Note: the PDK is modified. The flow below ran on ASAP7 with modified .lib files, in which the cells' delays, pin capacitances and power were randomly rescaled. The results are therefore not those of the original ASAP7. The other PDK files (.lef, .gds, wire RC) are unchanged.

File: src/rtl/delivery_pkg.sv
// Shared types for the delivery truck dispatcher: controller states, delivery
// outcome and the supported requester ceiling.
package delivery_pkg;

    localparam int NUM_REQ_MAX = 8;

    typedef enum logic [2:0] {
        S_IDLE,
        S_CUSTOMS,
        S_LOAD,
        S_TRANSIT,
        S_DONE,
        S_FAIL
    } dlv_state_e;

    typedef enum logic {
        DLV_OK,
        DLV_FAIL
    } dlv_outcome_e;

    // Terminal state reached once a shipment has resolved one way or the other.
    function automatic dlv_state_e outcome_state(input dlv_outcome_e outcome);
        return (outcome == DLV_OK) ? S_DONE : S_FAIL;
    endfunction

endpackage

File: src/rtl/delivery_rr_arbiter.sv
// Combinational round-robin pick: first set request strictly after last_grant,
// wrapping modulo NUM_REQ. The controller registers the result.
module delivery_rr_arbiter #(
    parameter int NUM_REQ = 4,
    localparam int IDX_W  = $clog2(NUM_REQ)
) (
    input  logic [NUM_REQ-1:0] req,
    input  logic [IDX_W-1:0]   last_grant,
    output logic [NUM_REQ-1:0] grant,
    output logic [IDX_W-1:0]   grant_idx,
    output logic               any
);

    logic [IDX_W-1:0] cand;

    // NOTE: every output and temporary gets a default first so no path leaves one unassigned (no latches).
    always_comb begin
        grant     = '0;
        grant_idx = '0;
        any       = 1'b0;
        cand      = '0;
        // Offset 1 first, so the previous owner is considered last.
        for (int i = 1; i <= NUM_REQ; i++) begin
            cand = IDX_W'((int'(last_grant) + i) % NUM_REQ);
            if (!any && req[cand]) begin
                any       = 1'b1;
                grant_idx = cand;
                grant     = NUM_REQ'(1) << cand;
            end
        end
    end

endmodule

File: src/rtl/delivery_dispatch_ctrl.sv
// Round-robin owner of the shared delivery truck; walks each shipment through
// customs, loading and transit. Define DELIVERY_TIMEOUT_EN for a per-wait-state abort.
module delivery_dispatch_ctrl
    import delivery_pkg::*;
#(
    parameter int NUM_REQ    = 4,
    parameter int WAIT_LIMIT = 15
) (
    input  logic                       clk,
    input  logic                       rst,
    input  logic [NUM_REQ-1:0]         req,
    input  logic                       customs_cleared,
    input  logic                       transit_ready,
    input  logic                       arrived_on_truck,
    output logic [NUM_REQ-1:0]         grant,
    output logic [$clog2(NUM_REQ)-1:0] grant_id,
    output logic                       busy,
    output logic                       delivery_confirmed,
    output logic                       delivery_failed,
    output logic [$clog2(NUM_REQ)-1:0] done_id
);

    localparam int IDX_W = $clog2(NUM_REQ);

    if (NUM_REQ < 2 || NUM_REQ > NUM_REQ_MAX || WAIT_LIMIT < 1) begin : g_cfg_check
        $error("delivery_dispatch_ctrl: NUM_REQ or WAIT_LIMIT out of range");
    end

    dlv_state_e         state_q, state_d;
    logic [NUM_REQ-1:0] grant_q, grant_d;
    logic [IDX_W-1:0]   grant_id_q, grant_id_d;
    logic [IDX_W-1:0]   last_grant_q, last_grant_d;
    logic [IDX_W-1:0]   done_id_q, done_id_d;
    logic               busy_q, busy_d;
    logic               confirmed_q, confirmed_d;
    logic               failed_q, failed_d;

    logic [NUM_REQ-1:0] arb_grant;
    logic [IDX_W-1:0]   arb_idx;
    logic               arb_any;
    logic               owner_req;
    logic               in_wait;
    logic               timeout;
    dlv_outcome_e       arrival_outcome;

    delivery_rr_arbiter #(
        .NUM_REQ(NUM_REQ)
    ) u_arbiter (
        .req       (req),
        .last_grant(last_grant_q),
        .grant     (arb_grant),
        .grant_idx (arb_idx),
        .any       (arb_any)
    );

    assign owner_req       = |(req & grant_q);
    assign in_wait         = state_q inside {S_CUSTOMS, S_LOAD, S_TRANSIT};
    assign arrival_outcome = (customs_cleared && transit_ready) ? DLV_OK : DLV_FAIL;

`ifdef DELIVERY_TIMEOUT_EN
    localparam int CNT_W = $clog2(WAIT_LIMIT + 1);

    logic [CNT_W-1:0] wait_cnt_q, wait_cnt_d;

    assign timeout = (wait_cnt_q == CNT_W'(WAIT_LIMIT));
`else
    assign timeout = 1'b0;
`endif

    always_comb begin
        state_d      = state_q;
        grant_d      = grant_q;
        grant_id_d   = grant_id_q;
        last_grant_d = last_grant_q;

        // Owner abort outranks progress; progress outranks timeout.
        case (state_q)
            S_IDLE: begin
                if (arb_any) begin
                    state_d      = S_CUSTOMS;
                    grant_d      = arb_grant;
                    grant_id_d   = arb_idx;
                    last_grant_d = arb_idx;
                end
            end
            S_CUSTOMS: begin
                if (!owner_req)           state_d = S_FAIL;
                else if (customs_cleared) state_d = S_LOAD;
                else if (timeout)         state_d = S_FAIL;
            end
            S_LOAD: begin
                if (!owner_req)                             state_d = S_FAIL;
                else if (transit_ready && customs_cleared)  state_d = S_TRANSIT;
                else if (timeout)                           state_d = S_FAIL;
            end
            S_TRANSIT: begin
                if (!owner_req)            state_d = S_FAIL;
                else if (arrived_on_truck) state_d = outcome_state(arrival_outcome);
                else if (timeout)          state_d = S_FAIL;
            end
            S_DONE, S_FAIL: begin
                state_d    = S_IDLE;
                grant_d    = '0;
                grant_id_d = '0;
            end
            default: begin
                state_d    = S_IDLE;
                grant_d    = '0;
                grant_id_d = '0;
            end
        endcase

        // Outputs are registered copies of what the next state implies.
        busy_d      = (state_d != S_IDLE);
        confirmed_d = (state_d == S_DONE);
        failed_d    = (state_d == S_FAIL);
        done_id_d   = (confirmed_d || failed_d) ? grant_id_q : '0;

`ifdef DELIVERY_TIMEOUT_EN
        if (!in_wait || state_d != state_q) wait_cnt_d = '0;
        else if (timeout)                   wait_cnt_d = wait_cnt_q;
        else                                wait_cnt_d = wait_cnt_q + CNT_W'(1);
`endif
    end

    // NOTE: state registers use non-blocking assignments so every flop samples pre-edge values.
    always_ff @(posedge clk) begin
        if (rst) begin
            state_q      <= S_IDLE;
            grant_q      <= '0;
            grant_id_q   <= '0;
            last_grant_q <= IDX_W'(NUM_REQ - 1);
            done_id_q    <= '0;
            busy_q       <= 1'b0;
            confirmed_q  <= 1'b0;
            failed_q     <= 1'b0;
`ifdef DELIVERY_TIMEOUT_EN
            wait_cnt_q   <= '0;
`endif
        end else begin
            state_q      <= state_d;
            grant_q      <= grant_d;
            grant_id_q   <= grant_id_d;
            last_grant_q <= last_grant_d;
            done_id_q    <= done_id_d;
            busy_q       <= busy_d;
            confirmed_q  <= confirmed_d;
            failed_q     <= failed_d;
`ifdef DELIVERY_TIMEOUT_EN
            wait_cnt_q   <= wait_cnt_d;
`endif
        end
    end

    assign grant              = grant_q;
    assign grant_id           = grant_id_q;
    assign busy               = busy_q;
    assign delivery_confirmed = confirmed_q;
    assign delivery_failed    = failed_q;
    assign done_id            = done_id_q;

endmodule

File: config.mk
export PLATFORM = asap7
export DESIGN_NAME = delivery_dispatch_ctrl
export DESIGN_NICKNAME = d
export VERILOG_FILES = /design/src/rtl/delivery_pkg.sv /design/src/rtl/delivery_rr_arbiter.sv /design/src/rtl/delivery_dispatch_ctrl.sv
export SDC_FILE = /design/constraint.sdc
export NUM_CORES = 1
export LEC_CHECK = 0
export ABC_AREA = 1
export BUFFER_PORTS_ARGS = -buffer_cell BUFx2_ASAP7_75t_R
export CAP_MARGIN = 40
export CORE_MARGIN = 1.2
export CORE_UTILIZATION = 58
export CORNER = TC
export CTS_CLUSTER_SIZE = 10
export DETAILED_ROUTE_END_ITERATION = 8
export PLACE_DENSITY = 0.78
export SLEW_MARGIN = 0
export SYNTH_ARGS = -nofsm -noshare
export SYNTH_HDL_FRONTEND = slang
export SYNTH_SLANG_ARGS = --single-unit
export TC_NLDM_LIB_FILES = /design/modified/asap7sc7p5t_AO_RVT_TT_nldm_211120.lib /design/modified/asap7sc7p5t_INVBUF_RVT_TT_nldm_220122.lib /design/modified/asap7sc7p5t_OA_RVT_TT_nldm_211120.lib /design/modified/asap7sc7p5t_SIMPLE_RVT_TT_nldm_211120.lib /design/modified/asap7sc7p5t_SEQ_RVT_TT_nldm_220123.lib
File: constraint.sdc
# times in ps, capacitances in fF
create_clock -name clk -period 270 [get_ports clk]
set_clock_uncertainty 15 [all_clocks]
set_input_delay 40.5 -clock clk [delete_from_list [all_inputs] [get_ports clk]]
set_output_delay 40.5 -clock clk [all_outputs]
set_load 1 [all_outputs]
File: asap7_excerpts/config.mk
# From asap7/config.mk (excerpt)
# A value set with ?= is a default, which the design's own settings replace.
export DONT_USE_CELLS          = *x1p*_ASAP7* *xp*_ASAP7*
export DONT_USE_CELLS          += SDF* ICG*
export PLACE_DENSITY ?= 0.60
export MIN_ROUTING_LAYER       ?= M2
export MIN_CLK_ROUTING_LAYER   ?= M4
export MAX_ROUTING_LAYER       ?= M7
File: asap7_excerpts/tech.lef
# From asap7/lef/asap7_tech_1x_201209.lef (excerpt)
LAYER M2
  TYPE ROUTING ;
  DIRECTION HORIZONTAL ;
  WIDTH 0.018 ;
  PITCH 0.045 0.036 ;
END M2
LAYER M3
  TYPE ROUTING ;
  DIRECTION VERTICAL ;
  PITCH 0.036 ;
  WIDTH 0.018 ;
END M3
LAYER M4
  TYPE ROUTING ;
  DIRECTION HORIZONTAL ;
  PITCH 0.048 ;
  WIDTH 0.024 ;
END M4
LAYER M5
  TYPE ROUTING ;
  DIRECTION VERTICAL ;
  PITCH 0.048 ;
  WIDTH 0.024 ;
END M5
LAYER M6
  TYPE ROUTING ;
  DIRECTION HORIZONTAL ;
  PITCH 0.064 ;
  WIDTH 0.032 ;
END M6
LAYER M7
  TYPE ROUTING ;
  DIRECTION VERTICAL ;
  PITCH 0.064 ;
  WIDTH 0.032 ;
  TYPE ROUTING ;
  DIRECTION VERTICAL ;
END M7
# From asap7/lef/asap7sc7p5t_28_R_1x_220121a.lef (excerpt)
SITE asap7sc7p5t
  CLASS CORE ;
  SIZE 0.054 BY 0.270 ;
END asap7sc7p5t
File: asap7_excerpts/setRC.tcl
# From asap7/setRC.tcl (excerpt)
# Resistance in kohm and capacitance in fF, per um of wire. Final timing uses extracted values instead.
set_layer_rc -layer M2 -resistance 4.62311E-02 -capacitance 1.84542E-01
set_layer_rc -layer M3 -resistance 3.63251E-02 -capacitance 1.53955E-01
set_layer_rc -layer M4 -resistance 2.03083E-02 -capacitance 1.89434E-01
set_layer_rc -layer M5 -resistance 1.93005E-02 -capacitance 1.71593E-01
set_layer_rc -layer M6 -resistance 1.18619E-02 -capacitance 1.76146E-01
set_layer_rc -layer M7 -resistance 1.25311E-02 -capacitance 1.47030E-01
set_wire_rc -signal -resistance 3.23151E-02 -capacitance 1.73323E-01
set_wire_rc -clock -resistance 5.13971E-02 -capacitance 1.44549E-01
File: asap7_excerpts/modified/cells.lib
/* Modified .lib (not the original ASAP7 values) */
/* Excerpt of the modified library that the flow read. Cells: for some kinds of gate, the type with
   the most total area after synthesis. Some cells of the worst setup path after synthesis are
   included. Some of that path's arcs have their delay table, with only the index points near the
   path's slews and loads. The other tables are samples, cut to their first index points. Units and
   nominal conditions, the same in each file, are given once. Everything else is left out. */
/* /design/modified/asap7sc7p5t_AO_RVT_TT_nldm_211120.lib (modified) */
library (asap7sc7p5t_AO_RVT_TT_nldm_211120) {
  delay_model : table_lookup;
  capacitive_load_unit (1,ff);
  leakage_power_unit : "1pW";
  time_unit : "1ps";
  voltage_unit : "1V";
  nom_voltage : 0.7;
  lu_table_template (delay_template_7x7_x1) {
    variable_1 : input_net_transition;
    variable_2 : total_output_net_capacitance;
  }
  cell (AOI21x1_ASAP7_75t_R) {
    area : 0.11664;
    leakage_power () {
      value : 225.987;
    }
    pin (Y) {
      direction : output;
      function : "(!A1 * !B) + (!A2 * !B)";
      max_capacitance : 23.04;
      timing () {
        related_pin : "A1";
        timing_sense : negative_unate;
        timing_type : combinational;
        cell_rise (delay_template_7x7_x1) {
          index_1 ("5, 10, 20");
          index_2 ("0.36, 0.72");
          values ( \
            "7.48383, 8.8834", \
            "8.62616, 10.0125", \
            "10.3306, 11.9994" \
          );
        }
      }
    }
    pin (A1) {
      direction : input;
      capacitance : 1.46853;
    }
    pin (A2) {
      direction : input;
      capacitance : 1.27154;
    }
    pin (B) {
      direction : input;
      capacitance : 1.49737;
    }
  }
}
/* /design/modified/asap7sc7p5t_INVBUF_RVT_TT_nldm_220122.lib (modified) */
library (asap7sc7p5t_INVBUF_RVT_TT_nldm_211120) {
  lu_table_template (delay_template_7x7_x1) {
    variable_1 : input_net_transition;
    variable_2 : total_output_net_capacitance;
  }
  cell (BUFx6f_ASAP7_75t_R) {
    area : 0.1458;
    leakage_power () {
      value : 474.756;
    }
    pin (Y) {
      direction : output;
      function : "A";
      max_capacitance : 184.32;
      timing () {
        related_pin : "A";
        timing_sense : positive_unate;
        timing_type : combinational;
        cell_fall (delay_template_7x7_x1) {
          index_1 ("20, 40");
          index_2 ("5.76, 11.52");
          values ( \
            "21.8354, 25.3394", \
            "27.5301, 31.1559" \
          );
        }
      }
    }
    pin (A) {
      direction : input;
      capacitance : 1.56373;
    }
  }
  cell (INVx1_ASAP7_75t_R) {
    area : 0.04374;
    leakage_power () {
      value : 72.6455;
    }
    pin (Y) {
      direction : output;
      function : "!A";
      max_capacitance : 46.08;
      timing () {
        related_pin : "A";
        timing_sense : negative_unate;
        timing_type : combinational;
        cell_fall (delay_template_7x7_x1) {
          index_1 ("5, 10, 20");
          index_2 ("1.44, 2.88");
          values ( \
            "6.38113, 9.93936", \
            "7.7213, 11.276", \
            "10.1645, 13.9853" \
          );
        }
      }
    }
    pin (A) {
      direction : input;
      capacitance : 0.812106;
    }
  }
}
/* /design/modified/asap7sc7p5t_OA_RVT_TT_nldm_211120.lib (modified) */
library (asap7sc7p5t_OA_RVT_TT_nldm_211120) {
  lu_table_template (delay_template_7x7_x1) {
    variable_1 : input_net_transition;
    variable_2 : total_output_net_capacitance;
  }
  power_lut_template (power_template_7x7_x1) {
    variable_1 : input_transition_time;
    variable_2 : total_output_net_capacitance;
  }
  cell (OAI21x1_ASAP7_75t_R) {
    area : 0.11664;
    leakage_power () {
      value : 225.537;
    }
    pin (Y) {
      direction : output;
      function : "(!A1 * !A2) + (!B)";
      max_capacitance : 46.08;
      timing () {
        related_pin : "A2";
        timing_sense : negative_unate;
        timing_type : combinational;
        cell_fall (delay_template_7x7_x1) {
          index_1 ("10, 20");
          index_2 ("5.76, 11.52, 23.04");
          values ( \
            "17.7088, 29.9734, 54.468", \
            "19.5407, 31.8476, 56.3347" \
          );
        }
      }
      internal_power () {
        related_pin : "B";
        when : "(!A1 * A2)";
        rise_power (power_template_7x7_x1) {
          index_1 ("5, 10, 20");
          index_2 ("0.72, 1.44");
          values ( \
            "0.465822, 0.470825", \
            "0.452253, 0.461315", \
            "0.446357, 0.449005" \
          );
        }
      }
    }
    pin (A1) {
      direction : input;
      capacitance : 1.24589;
    }
    pin (A2) {
      direction : input;
      capacitance : 1.0668;
    }
    pin (B) {
      direction : input;
      capacitance : 1.40077;
    }
  }
}
/* /design/modified/asap7sc7p5t_SIMPLE_RVT_TT_nldm_211120.lib (modified) */
library (asap7sc7p5t_SIMPLE_RVT_TT_nldm_211120) {
  lu_table_template (delay_template_7x7_x1) {
    variable_1 : input_net_transition;
    variable_2 : total_output_net_capacitance;
  }
  power_lut_template (power_template_7x7_x1) {
    variable_1 : input_transition_time;
    variable_2 : total_output_net_capacitance;
  }
  cell (AND2x2_ASAP7_75t_R) {
    area : 0.08748;
    leakage_power () {
      value : 253.138;
    }
    pin (Y) {
      direction : output;
      function : "(A * B)";
      max_capacitance : 92.16;
    }
    pin (A) {
      direction : input;
      capacitance : 0.570325;
    }
    pin (B) {
      direction : input;
      capacitance : 0.62106;
    }
  }
  cell (AND2x4_ASAP7_75t_R) {
    area : 0.1458;
    pin (Y) {
      direction : output;
      function : "(A * B)";
      max_capacitance : 184.32;
      timing () {
        related_pin : "A";
        timing_sense : positive_unate;
        timing_type : combinational;
        cell_fall (delay_template_7x7_x1) {
          index_1 ("10, 20");
          index_2 ("2.88, 5.76");
          values ( \
            "13.4646, 15.441", \
            "15.8396, 17.8271" \
          );
        }
      }
    }
    pin (A) {
      direction : input;
      capacitance : 1.20693;
    }
    pin (B) {
      direction : input;
      capacitance : 1.16397;
    }
  }
  cell (NAND2x1_ASAP7_75t_R) {
    area : 0.08748;
    leakage_power () {
      value : 151.451;
    }
    pin (Y) {
      direction : output;
      function : "(!A) + (!B)";
      max_capacitance : 46.08;
      timing () {
        related_pin : "A";
        timing_sense : negative_unate;
        timing_type : combinational;
        cell_rise (delay_template_7x7_x1) {
          index_1 ("5, 10");
          index_2 ("0.72, 1.44");
          values ( \
            "9.44316, 12.1406", \
            "11.0042, 13.7901" \
          );
        }
      }
    }
    pin (A) {
      direction : input;
      capacitance : 1.02979;
    }
    pin (B) {
      direction : input;
      capacitance : 1.02994;
    }
  }
  cell (NOR2x1_ASAP7_75t_R) {
    area : 0.08748;
    leakage_power () {
      value : 127.197;
    }
    pin (Y) {
      direction : output;
      function : "(!A * !B)";
      max_capacitance : 46.08;
      timing () {
        related_pin : "B";
        timing_sense : negative_unate;
        timing_type : combinational;
        cell_rise (delay_template_7x7_x1) {
          index_1 ("20, 40");
          index_2 ("0.72, 1.44, 2.88");
          values ( \
            "9.45398, 12.1854, 16.6497", \
            "12.0702, 15.7187, 21.4527" \
          );
        }
      }
      internal_power () {
        related_pin : "B";
        rise_power (power_template_7x7_x1) {
          index_1 ("5, 10, 20");
          index_2 ("0.72, 1.44, 2.88");
          values ( \
            "0.266855, 0.272085, 0.275843", \
            "0.258394, 0.266442, 0.268674", \
            "0.252585, 0.256873, 0.261638" \
          );
        }
      }
    }
    pin (A) {
      direction : input;
      capacitance : 0.981333;
    }
    pin (B) {
      direction : input;
      capacitance : 0.996836;
    }
  }
  cell (XNOR2x2_ASAP7_75t_R) {
    area : 0.16038;
    leakage_power () {
      value : 222.345;
    }
    pin (Y) {
      direction : output;
      function : "(A * B) + (!A * !B)";
      max_capacitance : 92.16;
      timing () {
        related_pin : "A";
        timing_sense : positive_unate;
        timing_type : combinational;
        when : "B";
        cell_rise (delay_template_7x7_x1) {
          index_1 ("5, 10, 20");
          index_2 ("1.44, 2.88, 5.76");
          values ( \
            "12.0658, 14.1021, 17.599", \
            "12.702, 14.738, 18.2356", \
            "13.9407, 15.97, 19.4546" \
          );
        }
      }
    }
    pin (A) {
      direction : input;
      capacitance : 1.16719;
    }
    pin (B) {
      direction : input;
      capacitance : 1.12842;
    }
  }
}
/* /design/modified/asap7sc7p5t_SEQ_RVT_TT_nldm_220123.lib (modified) */
library (asap7sc7p5t_SEQ_RVT_TT_nldm_220123) {
  lu_table_template (delay_template_7x7) {
    variable_1 : input_net_transition;
    variable_2 : total_output_net_capacitance;
  }
  power_lut_template (passive_power_template_7x1) {
    variable_1 : input_transition_time;
  }
  cell (DFFHQNx1_ASAP7_75t_R) {
    area : 0.2916;
    leakage_power () {
      value : 202.169;
    }
    pin (QN) {
      direction : output;
      function : "IQN";
      max_capacitance : 46.08;
      timing () {
        related_pin : "CLK";
        timing_sense : non_unate;
        timing_type : rising_edge;
        cell_fall (delay_template_7x7) {
          index_1 ("5, 10");
          index_2 ("1.44, 2.88, 5.76, 11.52");
          values ( \
            "46.5788, 54.2293, 65.6615, 84.6426", \
            "48.1772, 55.8285, 67.261, 86.2374" \
          );
        }
      }
    }
    pin (CLK) {
      direction : input;
      capacitance : 0.602915;
      internal_power () {
        when : "(!D * !QN)";
        fall_power (passive_power_template_7x1) {
          index_1 ("5, 10");
          values ( \
            "1.01569, 1.00962" \
          );
        }
      }
    }
    pin (D) {
      direction : input;
      capacitance : 0.709704;
    }
    ff (IQN,IQNN) {
      clocked_on : "CLK";
      next_state : "!D";
    }
  }
}
# results with the modified .lib
== Word level (Yosys, flattened, before mapping) ==
Index checks and enable logic that the tools add are counted.

* Logic and storage cells: 77
* Input port bits: 9
* Bits in registers: 16
* Output and inout port bits: 11

* Shift operators: 4
* Bitwise operators: 3
* Reduce and logical (&&, ||, !) cells: 15
* Equality and inequality tests: 6
* Order comparisons: 4
* $add $sub $neg: 4
* Muxes and demuxes: 33

{| class="wikitable"
|+ Operators by type and width
! cell !! number
|-
| 3-bit 2-to-1 mux || 7
|-
| 4-bit 2-to-1 mux || 5
|-
| 1-bit by 2-bit << shifter with 4-bit output, first input constant || 4
|-
| 2-bit by 3-bit < comparator with 1-bit output, second input constant || 4
|-
| 3-bit case mux with 4 select lines || 1
|-
| 2-bit 2-to-1 mux || 5
|-
| 1-bit 2-to-1 mux || 9
|-
| 1-bit binary-select mux with 2-bit select || 4
|-
| 4-bit case mux with 2 select lines || 1
|-
| 3-bit by 2-bit == test with 1-bit output, second input constant || 2
|-
| 3-bit == test, second input constant || 2
|-
| 2-bit by 1-bit adder with 2-bit output, second input constant || 2
|-
| 2-bit adder, second input constant || 2
|-
| 4-bit AND || 1
|-
| 1-bit logical AND || 4
|-
| 2-bit case mux with 2 select lines || 1
|-
| 2-bit AND reduction || 2
|-
| 4-bit OR reduction || 1
|-
| 3-bit by 1-bit == test with 1-bit output, second input constant || 1
|-
| 1-bit logical NOT || 3
|-
| 3-bit logical NOT || 1
|-
| 3-bit nonzero test || 1
|-
| 3-bit OR reduction || 1
|-
| 2-bit inequality test, second input constant || 1
|-
| 3 further kinds || 4
|}

== Depth between registers and ports, before layout ==
* Word-level depth: 19
* Gate-level depth with buffers: 11
* Mapped depth without buffers: 11

== Modules after synthesis ==
A second synthesis with hierarchy kept.

* Cells, all modules: 194
* Area, all modules: 20.529 um2

{| class="wikitable"
|+ By module, submodules not included
! module !! cells each !! times used !! sequential area each (um2) !! area an instance (um2)
|-
| delivery_dispatch_ctrl || 114 || 1 || 4.666 || 12.393
|-
| delivery_rr_arbiter || 80 || 1 || 0.000 || 8.136
|}

== Worst setup path after synthesis ==
Ideal clock, no wire load.

* Path kind: register -> register
* Start point: register last_grant_q[0]
* End point: register grant_q[0] (netlist: grant[0])
* Data arrival time: 210.3 ps
* Buffers on the path: 1
* Path slack: 25.0 ps
* Cell stages (with the launch flop): 10
* Period minus slack after synthesis: 245.0 ps
* Library setup time: 19.7 ps
* Required time: 235.3 ps
* Cell sequence: DFFHQNx1 > BUFx6f > AND2x4 > OAI21x1 > AND2x4 > AND4x2 > OAI21x1 > NOR2x1 > INVx1 > AOI21x1

* Longest elaborated chain between the ends: 15
* Elaborated cells between the ends (all ways): 34
* Classes of those cells: add/sub (4); eq/ne (1); shift (4); mux (18); reduce/logical (7)

{| class="wikitable"
|+ Ends and longest elaborated chain
! what !! line !! RTL
|-
| start, declared || delivery_dispatch_ctrl.sv:32 || <nowiki>logic [IDX_W-1:0] last_grant_q, last_grant_d;</nowiki>
|-
| start signal, assigned || delivery_dispatch_ctrl.sv:132 || <nowiki>last_grant_q <= IDX_W'(NUM_REQ - 1);</nowiki>
|-
| start signal, assigned || delivery_dispatch_ctrl.sv:144 || <nowiki>last_grant_q <= last_grant_d;</nowiki>
|-
| 2-bit by 1-bit adder with 2-bit output || delivery_rr_arbiter.sv:24 || <nowiki>cand = IDX_W'((int'(last_grant) + i) % NUM_REQ);</nowiki>
|-
| 1-bit binary-select mux with 2-bit select || delivery_rr_arbiter.sv:25 || <nowiki>if (!any && req[cand]) begin</nowiki>
|-
| 1-bit 2-to-1 mux (implied by the code) || delivery_rr_arbiter.sv:25 ||
|-
| 1-bit 2-to-1 mux || delivery_rr_arbiter.sv:25 ||
|-
| 1-bit logical NOT || delivery_rr_arbiter.sv:25 ||
|-
| 1-bit logical AND || delivery_rr_arbiter.sv:25 ||
|-
| 1-bit 2-to-1 mux || delivery_rr_arbiter.sv:25 ||
|-
| 1-bit logical NOT || delivery_rr_arbiter.sv:25 ||
|-
| 1-bit logical AND || delivery_rr_arbiter.sv:25 ||
|-
| 1-bit 2-to-1 mux || delivery_rr_arbiter.sv:25 ||
|-
| 1-bit logical NOT || delivery_rr_arbiter.sv:25 ||
|-
| 1-bit logical AND || delivery_rr_arbiter.sv:25 ||
|-
| 4-bit 2-to-1 mux / 1-bit 2-to-1 mux (equally long branches) || delivery_rr_arbiter.sv:25 ||
|-
| 4-bit 2-to-1 mux / 2-bit inequality test (equally long branches) || -- ||
|-
| 4-bit case mux with 2 select lines / 2-bit AND reduction (equally long branches) || -- ||
|-
| end signal, assigned || delivery_dispatch_ctrl.sv:142 || <nowiki>grant_q <= grant_d;</nowiki>
|-
| end, declared || delivery_dispatch_ctrl.sv:30 || <nowiki>logic [NUM_REQ-1:0] grant_q, grant_d;</nowiki>
|}

Parallel ways exist; a longest one is shown, timed or not. The select of a mux whose other input is x is not followed.
A chain may end at the register's enable or synchronous reset.

== Worst setup path after layout ==
* Start point: register last_grant_q[0]
* End point: register grant_q[3] (netlist: grant[3])

The elaborated chain is that of the path after synthesis.

== Use of the excerpt's cells after synthesis ==
{| class="wikitable"
|+ Instances and area
! cell !! number !! total area (um2)
|-
| DFFHQNx1 || 16 || 4.666
|-
| OAI21x1 || 28 || 3.266
|-
| NOR2x1 || 27 || 2.362
|-
| AND2x2 || 19 || 1.662
|-
| INVx1 || 38 || 1.662
|-
| NAND2x1 || 7 || 0.612
|-
| AOI21x1 || 4 || 0.467
|-
| AND2x4 || 3 || 0.437
|-
| BUFx6f || 3 || 0.437
|-
| XNOR2x2 || 1 || 0.160
|-
| types not in the excerpt (13) || 38 || 3.878
|-
| all cells || 184 || 19.610
|}

== Cell delays on the worst setup path before layout ==
Ideal clock, no wire load.

* Path kind: register -> register
* Launch clock arrival: 0.0 ps

{| class="wikitable"
|+ Arcs
! cell !! timing arc !! edges !! input slew (ps) !! output load (fF) !! arc delay (ps)
|-
| DFFHQNx1 || CLK->QN || rise->fall || 0.0 || 3.84 || 56.4
|-
| BUFx6f || A->Y || fall->fall || 37.7 || 9.80 || 29.4
|-
| AND2x4 || A->Y || fall->fall || 15.4 || 2.46 || 14.5
|-
| OAI21x1 || A1->Y || fall->rise || 5.8 || 3.44 || 16.0
|-
| AND2x4 || B->Y || rise->rise || 27.8 || 4.53 || 17.5
|-
| AND4x2 || B->Y || rise->rise || 9.9 || 3.31 || 26.4
|-
| OAI21x1 || A2->Y || rise->fall || 16.2 || 5.97 || 19.3
|-
| NOR2x1 || B->Y || fall->rise || 35.8 || 0.81 || 12.0
|-
| INVx1 || A->Y || rise->fall || 14.5 || 1.47 || 8.9
|-
| AOI21x1 || A1->Y || fall->rise || 10.2 || 0.71 || 10.0
|}

* Data arrival time: 210.3 ps
* Required time: 235.3 ps
* Path slack: 25.0 ps

# results with the modified .lib
==> key figures <==
Worst setup path
  • Peak fanout along the critical path: 21
  • WS Path Type: reg2reg
  • Critical path arrival: 275 ps
  • Setup crit end kind: flop
  • Worst EP required: 286 ps
  • CP Launch Type: flop

Clock tree
  • Clock Latency Late Sink: 44 ps
  • Hold_buf cts: 0
  • Deepest clock path buffer count: 2
  • Post-CTS Setup Bufs: 0
  • H-tree depth: 1
  • CTS tree: built
  • Root Buffer: BUFx2
  • CTS Sinks: 16
  • Clock transition at the registers of the reported paths: 32 ps
  • Resized cells post-CTS: 0
  • TritonCTS Buffers: 3

STA
  • Fin Setup TNS: 0 ps
  • Final Hold Slack: 0.916 ps
  • RSZ-0062 raised after global routing: false
  • Worst Tran Pin Value: 72.5 ps
  • Finish-stage setup viols: 0
  • Fmax: 3.87 GHz
  • PnR worst setup slack: 11.6 ps
  • Worst relative slew slack: 0.773
  • Max-slew violations: 0
  • Minimum clock period: 258 ps
  • Part of the cycle the worst path needs: 0.957
  • Number of hold violations in the final report: 0

Power
  • Seq pwr share: 0.295
  • Pint: 0.460 mW
  • Clock share of power: 0.091
  • P per Cell Area: 35000 nW/um^2
  • Psw: 0.313 mW
  • Leak Pwr: 25.3 nW
  • Maximum VDD drop: 0.0195 V
  • Switching Share: 0.405
  • Comb pwr share: 0.614

Run
  • Max-cap viol count: 0

Route
  • M4 WL: 24 um
  • Final WL: 329 um
  • DRC errors left: 0
  • WL M3: 159 um
  • Violation count after the first detailed-route iteration: 5
  • Antenna-violating nets left: 0
  • M2 Routed Length: 134 um
  • Detailed Routing Iterations Pass 1: 2
  • Highest metal used: M5
  • Routed len/inst: 1.35 um
  • Via density per instance: 5.84
  • Vias: 1419

Synth
  • Sequential share of the synthesized area: 0.238
  • Post-synthesis cell area: 19.6 um^2
  • Mapped Nets: 193
  • Synth cell types: 23
  • Avg Inst Size Synth: 0.107 um^2
  • Ys Warns: 1
  • Synth Register Bits: 16
  • Cells after Synth: 184

Global routing
  • Largest net degree at the start of global routing: 22
  • Vias in the first global route: 1395
  • Global Route Usage Sum: 0.0648
  • First-pass GRT wire length: 583 um
  • Grt total ovfl: 0

Finish
  • Filler cell count: 198
  • Final core utilization: 0.715
  • Synth-to-Final Area Change: 12.6%
  • Final net count: 213
  • Fraction of layout cells with a size suffix above 1: 0.271
  • Ant diodes: 0
  • Final Cell Area: 22.1 um^2

Floorplanning
  • I/O pin total: 20
  • Core Footprint: 30.9 um^2
  • DIE WIDTH: 8.21 um
  • Num rows: 20
  • Chip Height: 8.21 um
  • Area of the die: 67.5 um^2
  • Effective utilization at floorplan: 0.634

Placement
  • Port Buf Inserts: 19
  • Final HPWL DP: 286 um
  • Pre-CTS setup slack: 15.2 ps
  • Placer Congestion: 0.497
  • Placed cell area: 21.7 um^2

Worst hold path
  • Hold crit path type: in2reg

Run status
  • Outcome: complete, no violations
[layout make-up]
class / instances / area, um^2 / share of cell area
inverters: 40 / 1.78 / 0.0805
flip-flops and latches: 16 / 4.67 / 0.211
multi-input cells: 122 / 12.5 / 0.564
well taps: 40 / 1.17 / 0.0528
repair buffers: 21 / 1.62 / 0.0733
clock buffers: 4 / 0.394 / 0.0178
[Yosys cell counts]
| cell | number | area share |
|---|---|---|
| AND2x2 | 19 | 0.085 |
| AND2x4 | 3 | 0.022 |
| AND3x1 | 16 | 0.071 |
| AND4x1 | 5 | 0.026 |
| AND4x2 | 1 | 0.0059 |
| AO21x1 | 2 | 0.0089 |
| AO22x1 | 2 | 0.013 |
| AOI21x1 | 4 | 0.024 |
| AOI221x1 | 1 | 0.010 |
| BUFx2 | 2 | 0.0074 |
| BUFx4f | 1 | 0.0059 |
| BUFx6f | 3 | 0.022 |
| DFFHQNx1 | 16 | 0.24 |
| INVx1 | 38 | 0.085 |
| INVx2 | 2 | 0.0059 |
| NAND2x1 | 7 | 0.031 |
| NOR2x1 | 27 | 0.12 |
| NOR2x2 | 1 | 0.0074 |
| NOR3x1 | 2 | 0.016 |
| OA21x2 | 2 | 0.010 |
| OAI21x1 | 28 | 0.17 |
| XNOR2x2 | 1 | 0.0082 |
| XOR2x2 | 1 | 0.0082 |
[routing by layer]
layer  vias to the layer above  track usage
M5                           0       0.0152
M7                           -            0
M4                          14       0.0213
M6                           0            0
M1                         616            -
M3                          52        0.130
M2                         737        0.148
[logic make-up (layout without fill, tap and decap cells)]
logic type / Yosys count / after routing / synth area share
buffers and inverters: 46 / 65 / 0.126
DFF: 16 / 16 / 0.238
xor gates and xnor gates: 2 / 2 / 0.0164
AOI/OAI and AO/OA: 39 / 39 / 0.233
and+or+nand+nor: 81 / 81 / 0.386
[metrics by stage]
stage	std cells	power (mW)
final	243	0.772
after global routing	243	0.801
after CTS	243	0.775
after detailed placement	239	0.709
after global placement	239	0.703
after floorplan	184	0.675
[sequential cells by signal (all words and copies together) (netlist names)]
name / count
delivery_failed: 1
delivery_confirmed: 1
grant: 4
state_q: 3
busy: 1
last_grant_q: 2
done_id: 2
grant_id: 2
[worst paths after layout]
path / cells after the start / endpoint / start / slack, ps
max: 9 / grant[3] / last_grant_q[0] / 12
min: 2 / busy / rst / 0.9
max reg2reg: 9 / grant[3] / last_grant_q[0] / 12
min reg2reg: 2 / done_id[1] / grant_id[1] / 43
[critical path, cell delays in order, from the launching register on]
cell	delay [ps]
DFFHQNx1	56
BUFx6f	29
NOR2x1	19
OAI21x1	19
AND2x4	20
AND4x2	27
OAI21x1	21
NOR2x1	13
INVx1	9
AOI21x1	11
[power groups by stage]
| stage | clock (mW) | sequential (mW) | combinational [mW] |
|---|---|---|---|
| 2_1_floorplan | 0 | 0.231 | 0.444 |
| 3_3_place_gp | 0 | 0.235 | 0.468 |
| 3_5_place_dp | 0 | 0.235 | 0.474 |
| 4_1_cts | 0.0711 | 0.228 | 0.476 |
| 5_1_grt | 0.0732 | 0.230 | 0.498 |
| 6_report | 0.0705 | 0.228 | 0.474 |
[placed cells by master, fill, tap and decap left out, drive strengths merged]
cell and count:
INV 40, NOR3 2, DFFHQN 16, AO21 2, AOI221 1, BUF 25, NAND2 7, AND2 22
OAI21 28, XOR2 1, NOR2 28, AND4 6, AND3 16, AOI21 4, AO22 2, OA21 2
XNOR2 1
No activity file was read; power rests on OpenSTA's default activity.
